===== config.mk =====
export PLATFORM = asap7
export DESIGN_NAME = muldiv_seq
export DESIGN_NICKNAME = d
export VERILOG_FILES = /design/src/rtl/muldiv_seq.sv
export SDC_FILE = /design/constraint.sdc
export NUM_CORES = 1
export LEC_CHECK = 0
export BUFFER_PORTS_ARGS = -buffer_cell BUFx2_ASAP7_75t_R
export CAP_MARGIN = 20
export CELL_PAD_IN_SITES_DETAIL_PLACEMENT = 0
export CELL_PAD_IN_SITES_GLOBAL_PLACEMENT = 1
export CORE_MARGIN = 1
export CORE_UTILIZATION = 45
export CORNER = TC
export CTS_BUF_LIST = BUFx8_ASAP7_75t_R
export DETAILED_ROUTE_END_ITERATION = 8
export GPL_ROUTABILITY_DRIVEN = 0
export PLACE_DENSITY = 0.86
export SLEW_MARGIN = 20
export SYNTH_ARGS = -nofsm -noshare
export SYNTH_HDL_FRONTEND = slang
export SYNTH_SLANG_ARGS = --single-unit

===== constraint.sdc =====
# times in ps, capacitances in fF
create_clock -name clk -period 477 [get_ports clk]
set_input_delay 23.85 -clock clk [delete_from_list [all_inputs] [get_ports clk]]
set_output_delay 23.85 -clock clk [all_outputs]
set_load 0.5 [all_outputs]

===== src/rtl/muldiv_seq.sv =====
// Iterative MIPS multiply/divide unit with HI/LO registers.
// Shift-add multiply / restoring divide, one bit per cycle, then a sign-fix cycle.
module muldiv_seq #(
    parameter int unsigned WIDTH = 32
) (
    input  logic             clk,
    input  logic             rst,
    input  logic             start,
    input  logic [2:0]       op,
    input  logic [WIDTH-1:0] src_a,
    input  logic [WIDTH-1:0] src_b,
    input  logic             flush,
    output logic             busy,
    output logic             done,
    output logic [WIDTH-1:0] hi,
    output logic [WIDTH-1:0] lo
);

    localparam int unsigned CW = (WIDTH > 1) ? $clog2(WIDTH) : 1;
    localparam int unsigned AW = 2 * WIDTH + 1;

    localparam logic [1:0] S_IDLE = 2'd0;
    localparam logic [1:0] S_RUN  = 2'd1;
    localparam logic [1:0] S_FIX  = 2'd2;

    localparam logic [2:0] OP_MTHI = 3'b100;
    localparam logic [2:0] OP_MTLO = 3'b101;

    logic [1:0]       state_q, state_d;
    logic [1:0]       op_q, op_d;          // bit1: divide, bit0: unsigned
    logic             neg_a_q, neg_a_d;
    logic             neg_b_q, neg_b_d;
    logic [WIDTH-1:0] opnd_q, opnd_d;      // multiplicand or divisor magnitude
    logic [WIDTH-1:0] raw_a_q, raw_a_d;
    logic [AW-1:0]    acc_q, acc_d;
    logic [CW-1:0]    cnt_q, cnt_d;
    logic [WIDTH-1:0] hi_d, lo_d;
    logic             busy_d, done_d;

    logic             acc_signed;
    logic [WIDTH-1:0] mag_a, mag_b;
    logic [WIDTH:0]   mul_sum;
    logic [AW-1:0]    div_shift;
    logic [WIDTH:0]   div_trial;
    logic [2*WIDTH-1:0] prod;
    logic [WIDTH-1:0] quo, rem;

    // State and datapath registers
    always_ff @(posedge clk) begin
        if (rst) begin
            state_q <= S_IDLE;
            op_q    <= 2'b00;
            neg_a_q <= 1'b0;
            neg_b_q <= 1'b0;
            opnd_q  <= '0;
            raw_a_q <= '0;
            acc_q   <= '0;
            cnt_q   <= '0;
            hi      <= '0;
            lo      <= '0;
            busy    <= 1'b0;
            done    <= 1'b0;
        end else begin
            state_q <= state_d;
            op_q    <= op_d;
            neg_a_q <= neg_a_d;
            neg_b_q <= neg_b_d;
            opnd_q  <= opnd_d;
            raw_a_q <= raw_a_d;
            acc_q   <= acc_d;
            cnt_q   <= cnt_d;
            hi      <= hi_d;
            lo      <= lo_d;
            busy    <= busy_d;
            done    <= done_d;
        end
    end

    // Next-state, iteration step and result write-back
    always_comb begin
        state_d = state_q;
        op_d    = op_q;
        neg_a_d = neg_a_q;
        neg_b_d = neg_b_q;
        opnd_d  = opnd_q;
        raw_a_d = raw_a_q;
        acc_d   = acc_q;
        cnt_d   = cnt_q;
        hi_d    = hi;
        lo_d    = lo;
        done_d  = 1'b0;

        acc_signed = ~op[0];
        mag_a      = (acc_signed && src_a[WIDTH-1]) ? WIDTH'(-src_a) : src_a;
        mag_b      = (acc_signed && src_b[WIDTH-1]) ? WIDTH'(-src_b) : src_b;

        mul_sum   = acc_q[AW-1:WIDTH] + {1'b0, opnd_q};
        div_shift = {acc_q[AW-2:0], 1'b0};
        div_trial = div_shift[AW-1:WIDTH] - {1'b0, opnd_q};
        prod      = acc_q[2*WIDTH-1:0];
        quo       = acc_q[WIDTH-1:0];
        rem       = acc_q[2*WIDTH-1:WIDTH];

        case (state_q)
            S_IDLE: begin
                if (start) begin
                    if (!op[2]) begin
                        op_d    = op[1:0];
                        neg_a_d = acc_signed & src_a[WIDTH-1];
                        neg_b_d = acc_signed & src_b[WIDTH-1];
                        raw_a_d = src_a;
                        opnd_d  = op[1] ? mag_b : mag_a;
                        acc_d   = {{(WIDTH+1){1'b0}}, (op[1] ? mag_a : mag_b)};
                        cnt_d   = CW'(WIDTH - 1);
                        state_d = S_RUN;
                    end else if (op == OP_MTHI) begin
                        hi_d = src_a;
                    end else if (op == OP_MTLO) begin
                        lo_d = src_a;
                    end
                end
            end
            S_RUN: begin
                if (op_q[1]) begin
                    // Restoring divide: keep the trial difference when non-negative
                    acc_d = div_trial[WIDTH] ? div_shift
                                             : {div_trial, div_shift[WIDTH-1:1], 1'b1};
                end else begin
                    acc_d = acc_q[0] ? {1'b0, mul_sum, acc_q[WIDTH-1:1]}
                                     : {1'b0, acc_q[AW-1:1]};
                end
                if (cnt_q == '0) begin
                    state_d = S_FIX;
                end else begin
                    cnt_d = cnt_q - CW'(1);
                end
            end
            S_FIX: begin
                if (!op_q[1]) begin
                    {hi_d, lo_d} = (neg_a_q ^ neg_b_q) ? (2*WIDTH)'(-prod) : prod;
                end else if (opnd_q == '0) begin
                    lo_d = '1;
                    hi_d = raw_a_q;
                end else begin
                    lo_d = (neg_a_q ^ neg_b_q) ? WIDTH'(-quo) : quo;
                    hi_d = neg_a_q ? WIDTH'(-rem) : rem;
                end
                done_d  = 1'b1;
                state_d = S_IDLE;
            end
            default: state_d = S_IDLE;
        endcase

        // Flush outranks completion and any start, including MTHI/MTLO
        if (flush) begin
            state_d = S_IDLE;
            hi_d    = hi;
            lo_d    = lo;
            done_d  = 1'b0;
        end

        busy_d = (state_d != S_IDLE);
    end

endmodule

==> parameters.txt, run 1 <==
Parameter                              Value

Final layout
  Ant diodes ... 0
  Number of nets in the finished design ... around 2.8k
  Total area of multi-input combinational cells ... 217 um^2
  Count of filler cells inserted in the layout ... approximately 3.4k
  Share of final-layout standard cells stronger than drive strength 1 ... roughly 51%
  Relative area change from synthesis to final layout ... 9.32%
  Area of all sequential standard cells ... 59.8 um^2
  Post-route cell area ... 328 um^2

Logic synthesis
  Post-Syn Area per Cell ... 0.119 um^2
  Leading cell types by total area after synthesis ... DFFHQNx1_ASAP7_75t_R, XNOR2x2_ASAP7_75t_R, OA211x2_ASAP7_75t_R, NAND2x1_ASAP7_75t_R, AO21x1_ASAP7_75t_R
  Area share of fa/ha/maj cells after synthesis ... 2.45%
  Xor and xnor fraction of the mapped netlist area ... 15.9%
  Most common flop cell mapped by yosys ... DFFHQNx1_ASAP7_75t_R
  FFs w/ async S/R, synth ... 0%
  Simple logic cell fraction of the synthesized area ... 23.2%
  Post-synth net total ... between 2k and 3k
  Yosys synthesis warning count ... 1
  Cell area after technology mapping ... 300 um^2
  Main combinational cell family by area after synthesis ... compound AO/OA/AOI/OAI gates
  Synth area leader ... DFFHQNx1_ASAP7_75t_R
  Sequential cell area fraction in the yosys report ... 19.9%
  Cells after synthesis ... 2,529
  Post-synthesis compound-gate area fraction ... slightly above 30%
  Area share of the largest cell type after synthesis ... around a fifth
  #FFs+latches synth ... 205
  Library cells used by synthesis ... 41

STA
  Unrepaired setup endpoints after global routing ... true
  Final Max Slew Viols ... 0
  Final setup skew ... 6.28 ps
  FMAX ... 2130 MHz
  Final worst path period share ... a little over nine tenths
  Remaining max-slew budget at the tightest pin ... 21.8%
  Endpoints failing setup ... 0
  Worst-Margin Slew ... approximately 250 ps
  Shortest period the worst path allows ... 470 ps
  Hold Violations, Final ... 0

Flow run
  Count of maximum capacitance violations ... 0

Worst setup path
  Reg-to-reg critical path endpoint ... acc_q[63]$_SDFFE_PP0P_
  Critical Path Start ... acc_q[38]$_SDFFE_PP0P_
  Maximum fanout encountered on the critical timing path ... 5
  Endpoint required time on the critical path ... 557 ps
  Critical Path End Type ... flip-flop
  Worst reg2reg setup slack ... 7 ps
  Critical path startpoint category ... flip-flop
  RR Startpoint ... acc_q[38]$_SDFFE_PP0P_
  CP arrival ... ~550 ps
  Register-to-Register Path Depth ... 11
  Slowest library cell on the worst path ... DFFHQNx1_ASAP7_75t_R
  Biggest cell delay along the critical path ... a little under 80 ps
  Last element of the critical path ... acc_q[63]$_SDFFE_PP0P_
  List of cells traversed by the critical path ... BUFx6f, XNOR2x2, OR4x1, OA211x2, OA211x2, OA21x2, OR5x1, AO21x1, AO32x1, OR3x1, AO32x1
  Type of the worst setup path ... flip-flop to flip-flop

Power
  Peak VDD IR ... 0.00225 V
  Int Pwr ... 0.00111 W
  Power Total ... 0.00165 W
  Sequential group share of total power ... 35.3%
  Comb pwr share ... a little under two fifths
  Fraction of power consumed by the clock network ... between 20 and 30%
  Proportion of total power due to net switching ... around a third
  Power density relative to cell area ... 5020 nW/um^2
  Sw Pwr ... 0.000535 W
  Cell leakage power ... 336 nW

Global routing
  M4 GRT Util ... 4.05%
  Wire length of the first global-routing pass ... 13.0 mm
  Routing usage on M2 ... 30.5%
  Maximum number of pins on one net before global-route repair ... 115
  M3 Use GR ... 28.3%
  Via count of the first global-routing pass ... approximately 22k
  Routing layer with the top usage in global route ... M2
  Grt ovf ... 0
  GR Util All Layers ... 13.5%

Detailed routing
  Wirelength, routed ... 8.99 mm
  Residual DRC ... 0
  Total number of vias ... roughly 25k
  1st-iter DRT viols ... about 560
  Antenna-violating nets left ... 0
  DR pass1 iterations ... 4
  Routed WL per cell ... just over 3 um
  Number of vias per cell after detailed routing ... between 8 and 9

Clocking
  CTS tree ... built
  Sinks on the clock net ... 205
  Cell at the root of the clock tree ... BUFx8_ASAP7_75t_R
  Clock transition at path regs ... 16 ps
  Num CTS Buffers ... 26
  Total number of H-tree levels ... 1
  Worst skew pair latency ... between 80 and 90 ps
  Bufs on Longest Clock Path ... 3

Die
  Core region area ... 661 um^2
  Die span in x ... 27.8 um
  Vertical die dimension ... 27.8 um
  Number of cell rows ... 95
  Area enclosed by the die boundary ... 775 um^2
  Starting utilization of the core area ... 45.5%
  Top-level port count ... 137

Placed design
  HPWL reported at the end of detailed placement ... 6.99 mm
  Input/output buffers ... 136
  Total cell area at the placement stage ... 318 um^2

Outcome
  Outcome ... complete, no violations

Worst hold path
  Class of the most critical hold timing path ... input port to flip-flop
## what timing repair did
action | in CTS | in global routing
endpoints found under the hold margin | 57 | 0
setup buffers | 0 | 5
hold buffers | 45 | 0
setup endpoints to repair | 0 | 19
gates resized for setup | 0 | 2
## worst max-delay path: cells and delay by family, from the launching register on
kind	cells	cell delay, ps
simple gates	3	112
compound gates	6	202
xor+xnor	1	39
buf+inv	1	31
flops	1	79
## power by group through the flow
stage / logic (W) / registers, W / clock network, W
floorplan: 0.000498 / 0.000584 / 0
detailed placement: 0.000592 / 0.000597 / 0
global placement: 0.000588 / 0.000596 / 0
global route: 0.000627 / 0.000582 / 0.000470
CTS: 0.000600 / 0.000581 / 0.000452
finish: 0.000610 / 0.000581 / 0.000456
## how the worst min path moves through the flow
stage                                   start                        to  slack [ps]  cells after the start
after floorplan                         flush           done$_SDFF_PP0_          42                      2
after detailed placement  lo[20]$_SDFFE_PP0P_       lo[20]$_SDFFE_PP0P_          59                      1
after global routing                src_a[24]  raw_a_q[24]$_SDFFE_PP0P_         0.9                      3
after CTS                            src_a[3]   raw_a_q[3]$_SDFFE_PP0P_         0.3                      3
after global placement    lo[20]$_SDFFE_PP0P_       lo[20]$_SDFFE_PP0P_          59                      1
final                               src_a[24]  raw_a_q[24]$_SDFFE_PP0P_           3                      3
## metal layers
layer  part of all wire, %  routed length, um
M2                      34               3060
M6                       0                  0
M3                      50               4460
M5                     2.9                260
M4                      14               1220
M7                       0                  0
## layout by cell type (no fill, tap or decap), types with 9 or more instances in the layout
master / instances
OAI21x1_ASAP7_75t_R: 41
XNOR2x2_ASAP7_75t_R: 235
AO221x1_ASAP7_75t_R: 21
OA22x2_ASAP7_75t_R: 26
MAJx2_ASAP7_75t_R: 53
BUFx6f_ASAP7_75t_R: 21
DFFHQNx1_ASAP7_75t_R: 203
NAND2x1_ASAP7_75t_R: 217
AND5x1_ASAP7_75t_R: 19
BUFx2_ASAP7_75t_R: 179
AO21x1_ASAP7_75t_R: 213
AND4x1_ASAP7_75t_R: 39
OR4x1_ASAP7_75t_R: 21
AO32x1_ASAP7_75t_R: 19
INVx1_ASAP7_75t_R: 180
NOR2x1_ASAP7_75t_R: 74
XOR2x2_ASAP7_75t_R: 61
AND2x2_ASAP7_75t_R: 146
OA21x2_ASAP7_75t_R: 142
AOI21x1_ASAP7_75t_R: 39
OR3x1_ASAP7_75t_R: 87
OR2x2_ASAP7_75t_R: 61
BUFx3_ASAP7_75t_R: 159
OA211x2_ASAP7_75t_R: 232
AOI211x1_ASAP7_75t_R: 38
AND3x1_ASAP7_75t_R: 86
OA222x2_ASAP7_75t_R: 12
AO22x1_ASAP7_75t_R: 9
BUFx8_ASAP7_75t_R: 35
## logic make-up (layout without fill, tap and decap cells)
logic type,after synthesis,in the layout
buf+inv,394,582
fa+ha+maj,55,55
xor+xnor,297,297
simple gates,768,768
flops,205,205
compound gates,810,810
## synthesized netlist by cell type, drive strengths merged (74+ instances only)
library cell  count
AND2            146
AND3             86
AO21            213
BUF             220
DFFHQN          205
INV             174
NAND2           217
NOR2             74
OA21            142
OA211           232
OR3              87
XNOR2           236
## flip-flops by register name (all words and copies together), names as in the netlist
signal and cells:
hi 32, busy 1, neg_b_q 1, neg_a_q 1
raw_a_q 32, cnt_q 5, opnd_q 32, lo 32
op_q 1, done 1, state_q 2, acc_q 65
## cell type report
cell class              instances  share of cell area [%]
clock buffers                  35                    1.87
clock inverters                12                   0.187
inverters                     174                    2.33
multi-input cells            1930                    66.0
flip-flops and latches        205                    18.2
well taps                     238                    2.11
repair buffers                361                    9.24
## per-stage QoR
| stage | cells | util, % | worst slack (ps) | setup TNS, ps | hold slack, ps |
|---|---|---|---|---|---|
| after floorplan | 2529 | - | 1.16 | 0 | 41.6 |
| after global placement | 2858 | 48.1 | 14.3 | 0 | 59.1 |
| after CTS | 2950 | 49.6 | 7.05 | 0 | 0.266 |
| after detailed placement | 2858 | 48.1 | 10.1 | 0 | 58.9 |
| final | 2955 | 49.7 | 6.81 | 0 | 2.70 |
| after global routing | 2955 | 49.7 | -7.42 | -20.8 | 0.897 |
No activity file was read; power rests on OpenSTA's default activity.
==> run 2, diff against run 1 <==
--- a/config.mk
+++ b/config.mk
@@ -10,12 +10,13 @@
 export CELL_PAD_IN_SITES_DETAIL_PLACEMENT = 0
 export CELL_PAD_IN_SITES_GLOBAL_PLACEMENT = 1
 export CORE_MARGIN = 1
-export CORE_UTILIZATION = 45
+export CORE_UTILIZATION = 50
 export CORNER = TC
 export CTS_BUF_LIST = BUFx8_ASAP7_75t_R
 export DETAILED_ROUTE_END_ITERATION = 8
 export GPL_ROUTABILITY_DRIVEN = 0
-export PLACE_DENSITY = 0.86
+export PLACE_DENSITY = 0.9
+export SETUP_SLACK_MARGIN = 30.0
 export SLEW_MARGIN = 20
 export SYNTH_ARGS = -nofsm -noshare
 export SYNTH_HDL_FRONTEND = slang
==> constraint.sdc (replaced) <==
# times in ps, capacitances in fF
create_clock -name clk -period 454 [get_ports clk]
set_input_delay 22.7 -clock clk [delete_from_list [all_inputs] [get_ports clk]]
set_output_delay 22.7 -clock clk [all_outputs]
set_load 0.5 [all_outputs]
==> run 2 against run 1 <==
Highest routed layer is now M6. Sequential cell count is the same. Design area grew 4.2%. Critical path type unchanged. Worst setup slack lost 23 ps. The flow now finishes with violations (setup timing). Critical path depth grew 4. Via count grew 3.8%. First-iteration DRC count grew 5.7%. Maximum frequency is essentially flat. Sequential share of layout area shrank 0.69 points. Core utilization grew 7.9 points.
==> parameters.txt, run 2 (same netlist as run 1, synthesis figures left out) <==
Parameter                              Value

Final layout
  Share of final-layout standard cells stronger than drive strength 1 ... 54.2% (+3.3 points)
  Max FFs per register ... 65 (unchanged)
  Relative area change from synthesis to final layout ... 13.9%
  Ant diodes ... 0 (unchanged)
  Count of filler cells inserted in the layout ... 3,032 (-11%)
  Leading cell type in the layout, fill and taps excluded ... BUFx3_ASAP7_75t_R
  Post-route cell area ... 342 um^2 (+4.2%)
  Commonest non-fill, non-tap cells in the layout ... BUFx3_ASAP7_75t_R, XNOR2x2_ASAP7_75t_R, OA211x2_ASAP7_75t_R
  Register with the most flip-flops ... acc_q
  Number of nets in the finished design ... 2,884 (+4.1%)
  Layout Cells excl Fill ... 3,010 (+1.9%)

STA
  Worst-Margin Slew ... 270 ps (+20.0 ps)
  Final Max Slew Viols ... 0 (unchanged)
  Endpoints failing setup ... 31 (+31)
  Final worst path period share ... 104% (+5.0 points)
  Remaining max-slew budget at the tightest pin ... 15.6% (-6.3 points)
  FMAX ... 2130 MHz (about the same)
  Shortest period the worst path allows ... 470 ps (+0.118 ps)
  Unrepaired setup endpoints after global routing ... true
  Worst setup slack after layout ... -16.3 ps (-23.1 ps)
  Hold Violations, Final ... 0 (unchanged)
  Final setup skew ... 6.60 ps (+0.318 ps)

Worst setup path
  CP arrival ... 540 ps (-10 ps)
  Critical Path Start ... opnd_q[0]$_SDFFE_PP0P_
  Buf+Inv Stages, Crit Path ... 3 (+2)
  RR Startpoint ... opnd_q[0]$_SDFFE_PP0P_
  Kind of cell adding the most delay to the critical path ... compound AO/OA/AOI/OAI gates
  Endpoint required time on the critical path ... 524 ps (-33 ps)
  Biggest cell delay along the critical path ... 56 ps (-23 ps)
  Critical Path End Type ... flip-flop
  Slowest library cell on the worst path ... DFFHQNx1_ASAP7_75t_R
  Cell seen most often among critical-path stages ... OA21x2_ASAP7_75t_R
  Type of the worst setup path ... flip-flop to flip-flop
  Critical path startpoint category ... flip-flop
  List of cells traversed by the critical path ... BUFx3, INVx3, AND2x4, FAx1, MAJx2, OA211x2, AO21x1, AOI21x1, NOR3x1, OA21x2, BUFx4f, OA21x2, XNOR2x2, OA222x2, NOR2x1
  Maximum fanout encountered on the critical timing path ... 7 (+2)

Clocking
  Bufs on Longest Clock Path ... 3 (unchanged)
  Clock transition at path regs ... 17 ps (about the same)
  Cell at the root of the clock tree ... BUFx8_ASAP7_75t_R
  CTS tree ... built
  Num CTS Buffers ... 26 (unchanged)
  Worst skew pair latency ... 86 ps (about the same)
  Total number of H-tree levels ... 1 (unchanged)
  Sinks on the clock net ... 205 (unchanged)

Global routing
  Via count of the first global-routing pass ... 23.0k (+3.2%)
  Wire length of the first global-routing pass ... 13.2 mm (+1.6%)
  GR Util All Layers ... 15.0% (+1.5 points)
  Grt ovf ... 0 (unchanged)
  Maximum number of pins on one net before global-route repair ... 115 (unchanged)

Placed design
  Input/output buffers ... 136 (unchanged)
  Total instance count after detailed placement ... 2,868 (+0.35%)
  Total cell area at the placement stage ... 324 um^2 (+1.8%)
  HPWL reported at the end of detailed placement ... 7.02 mm (+0.47%)

Die
  Number of cell rows ... 90 (-5.3%)
  Top-level port count ... 137 (unchanged)
  Vertical die dimension ... 26.5 um (-4.8%)
  Starting utilization of the core area ... 50.5% (+5.1 points)
  Die span in x ... 26.5 um (-4.8%)
  Area enclosed by the die boundary ... 703 um^2 (-9.3%)
  Core region area ... 594 um^2 (-10%)

Detailed routing
  Number of vias per cell after detailed routing ... 8.79 (+1.9%)
  Routed WL per cell ... 3.07 um (+0.86%)
  Antenna-violating nets left ... 0 (unchanged)
  Wirelength, routed ... 9.24 mm (+2.7%)
  DR pass1 iterations ... 4 (unchanged)
  Residual DRC ... 0 (unchanged)
  Total number of vias ... 26.5k (+3.8%)
  1st-iter DRT viols ... 593 (+5.7%)

Power
  Power density relative to cell area ... 5160 nW/um^2 (+2.8%)
  Cell leakage power ... 368 nW (+9.7%)
  Peak VDD IR ... 0.00230 V (+2.3%)

Worst hold path
  Hold Path Origin ... src_a[21]
  Class of the most critical hold timing path ... input port to flip-flop

Flow run
  Count of maximum capacitance violations ... 0 (unchanged)

Outcome
  Violated checks ... setup timing
  Outcome ... finished with violations
-- run 2: cell count changes in the layout (fill, tap and decap cells not counted), sizes merged --
cell / before / now
NOR2: 74 / 75
BUF: 396 / 508
-- run 2: repair_timing --
item | CTS | global route
hold buffers | 38 | 0
pin swaps | 15 | 37
gates cloned | 1 | 3
endpoints found under the hold margin | 58 | 0
setup buffers | 26 | 27
resized for setup | 26 | 52
endpoints found under the setup margin | 44 | 66
-- run 2: per-stage QoR --
step	utilization, %	hold WS [ps]	TNS (ps)	power, W	setup slack (ps)
after floorplan	-	40.5	-57.4	0.00114	-13.6
after global placement	54.4	59.0	-31.4	0.00126	-11.4
after detailed placement	54.4	58.2	-40.8	0.00127	-11.8
after CTS	56.6	0.444	-259	0.00174	-14.6
after global routing	57.6	0.743	-621	0.00179	-25.9
final	57.6	3.35	-318	0.00176	-16.3
-- run 2: final timing paths --
kind	end	slack [ps]	cells past startpoint
min reg2reg	hi[18]$_SDFFE_PP0P_	58	1
min	raw_a_q[21]$_SDFFE_PP0P_	3	3
max reg2reg	acc_q[41]$_SDFFE_PP0P_	-16	15
max	acc_q[41]$_SDFFE_PP0P_	-16	15
-- run 2: tightest hold or removal path: cells and delay by family --
kind / cells / cell delay [ps]
buffers and inverters: 2 / 42
AO/OA/AOI/OAI: 1 / 34
-- run 2: report_power, final --
group	internal (W)	switching (W)
Combinational	0.000349	0.000330
Sequential	0.000576	0.0000308
Clock	0.000265	0.000213
Total	0.00119	0.000574
-- run 2: cell type report --
cell class / count / area, um^2 / area share (%)
tap: 180 / 5.25 / 1.53
timing repair buffer: 473 / 42.1 / 12.3
clock inverter: 12 / 0.598 / 0.175
clock buffer: 35 / 6.12 / 1.79
inverter: 174 / 7.71 / 2.25
multi-input combinational: 1931 / 220 / 64.4
sequential: 205 / 60.0 / 17.5
-- run 2: layer usage --
layer	vias up	GRT usage, %	routed length, um
M2	14400	32.8	2960
M4	294	5.11	1410
M3	2309	31.9	4610
M6	0	0	3
M7	-	0	0
M5	6	2.57	257
M1	9460	-	-
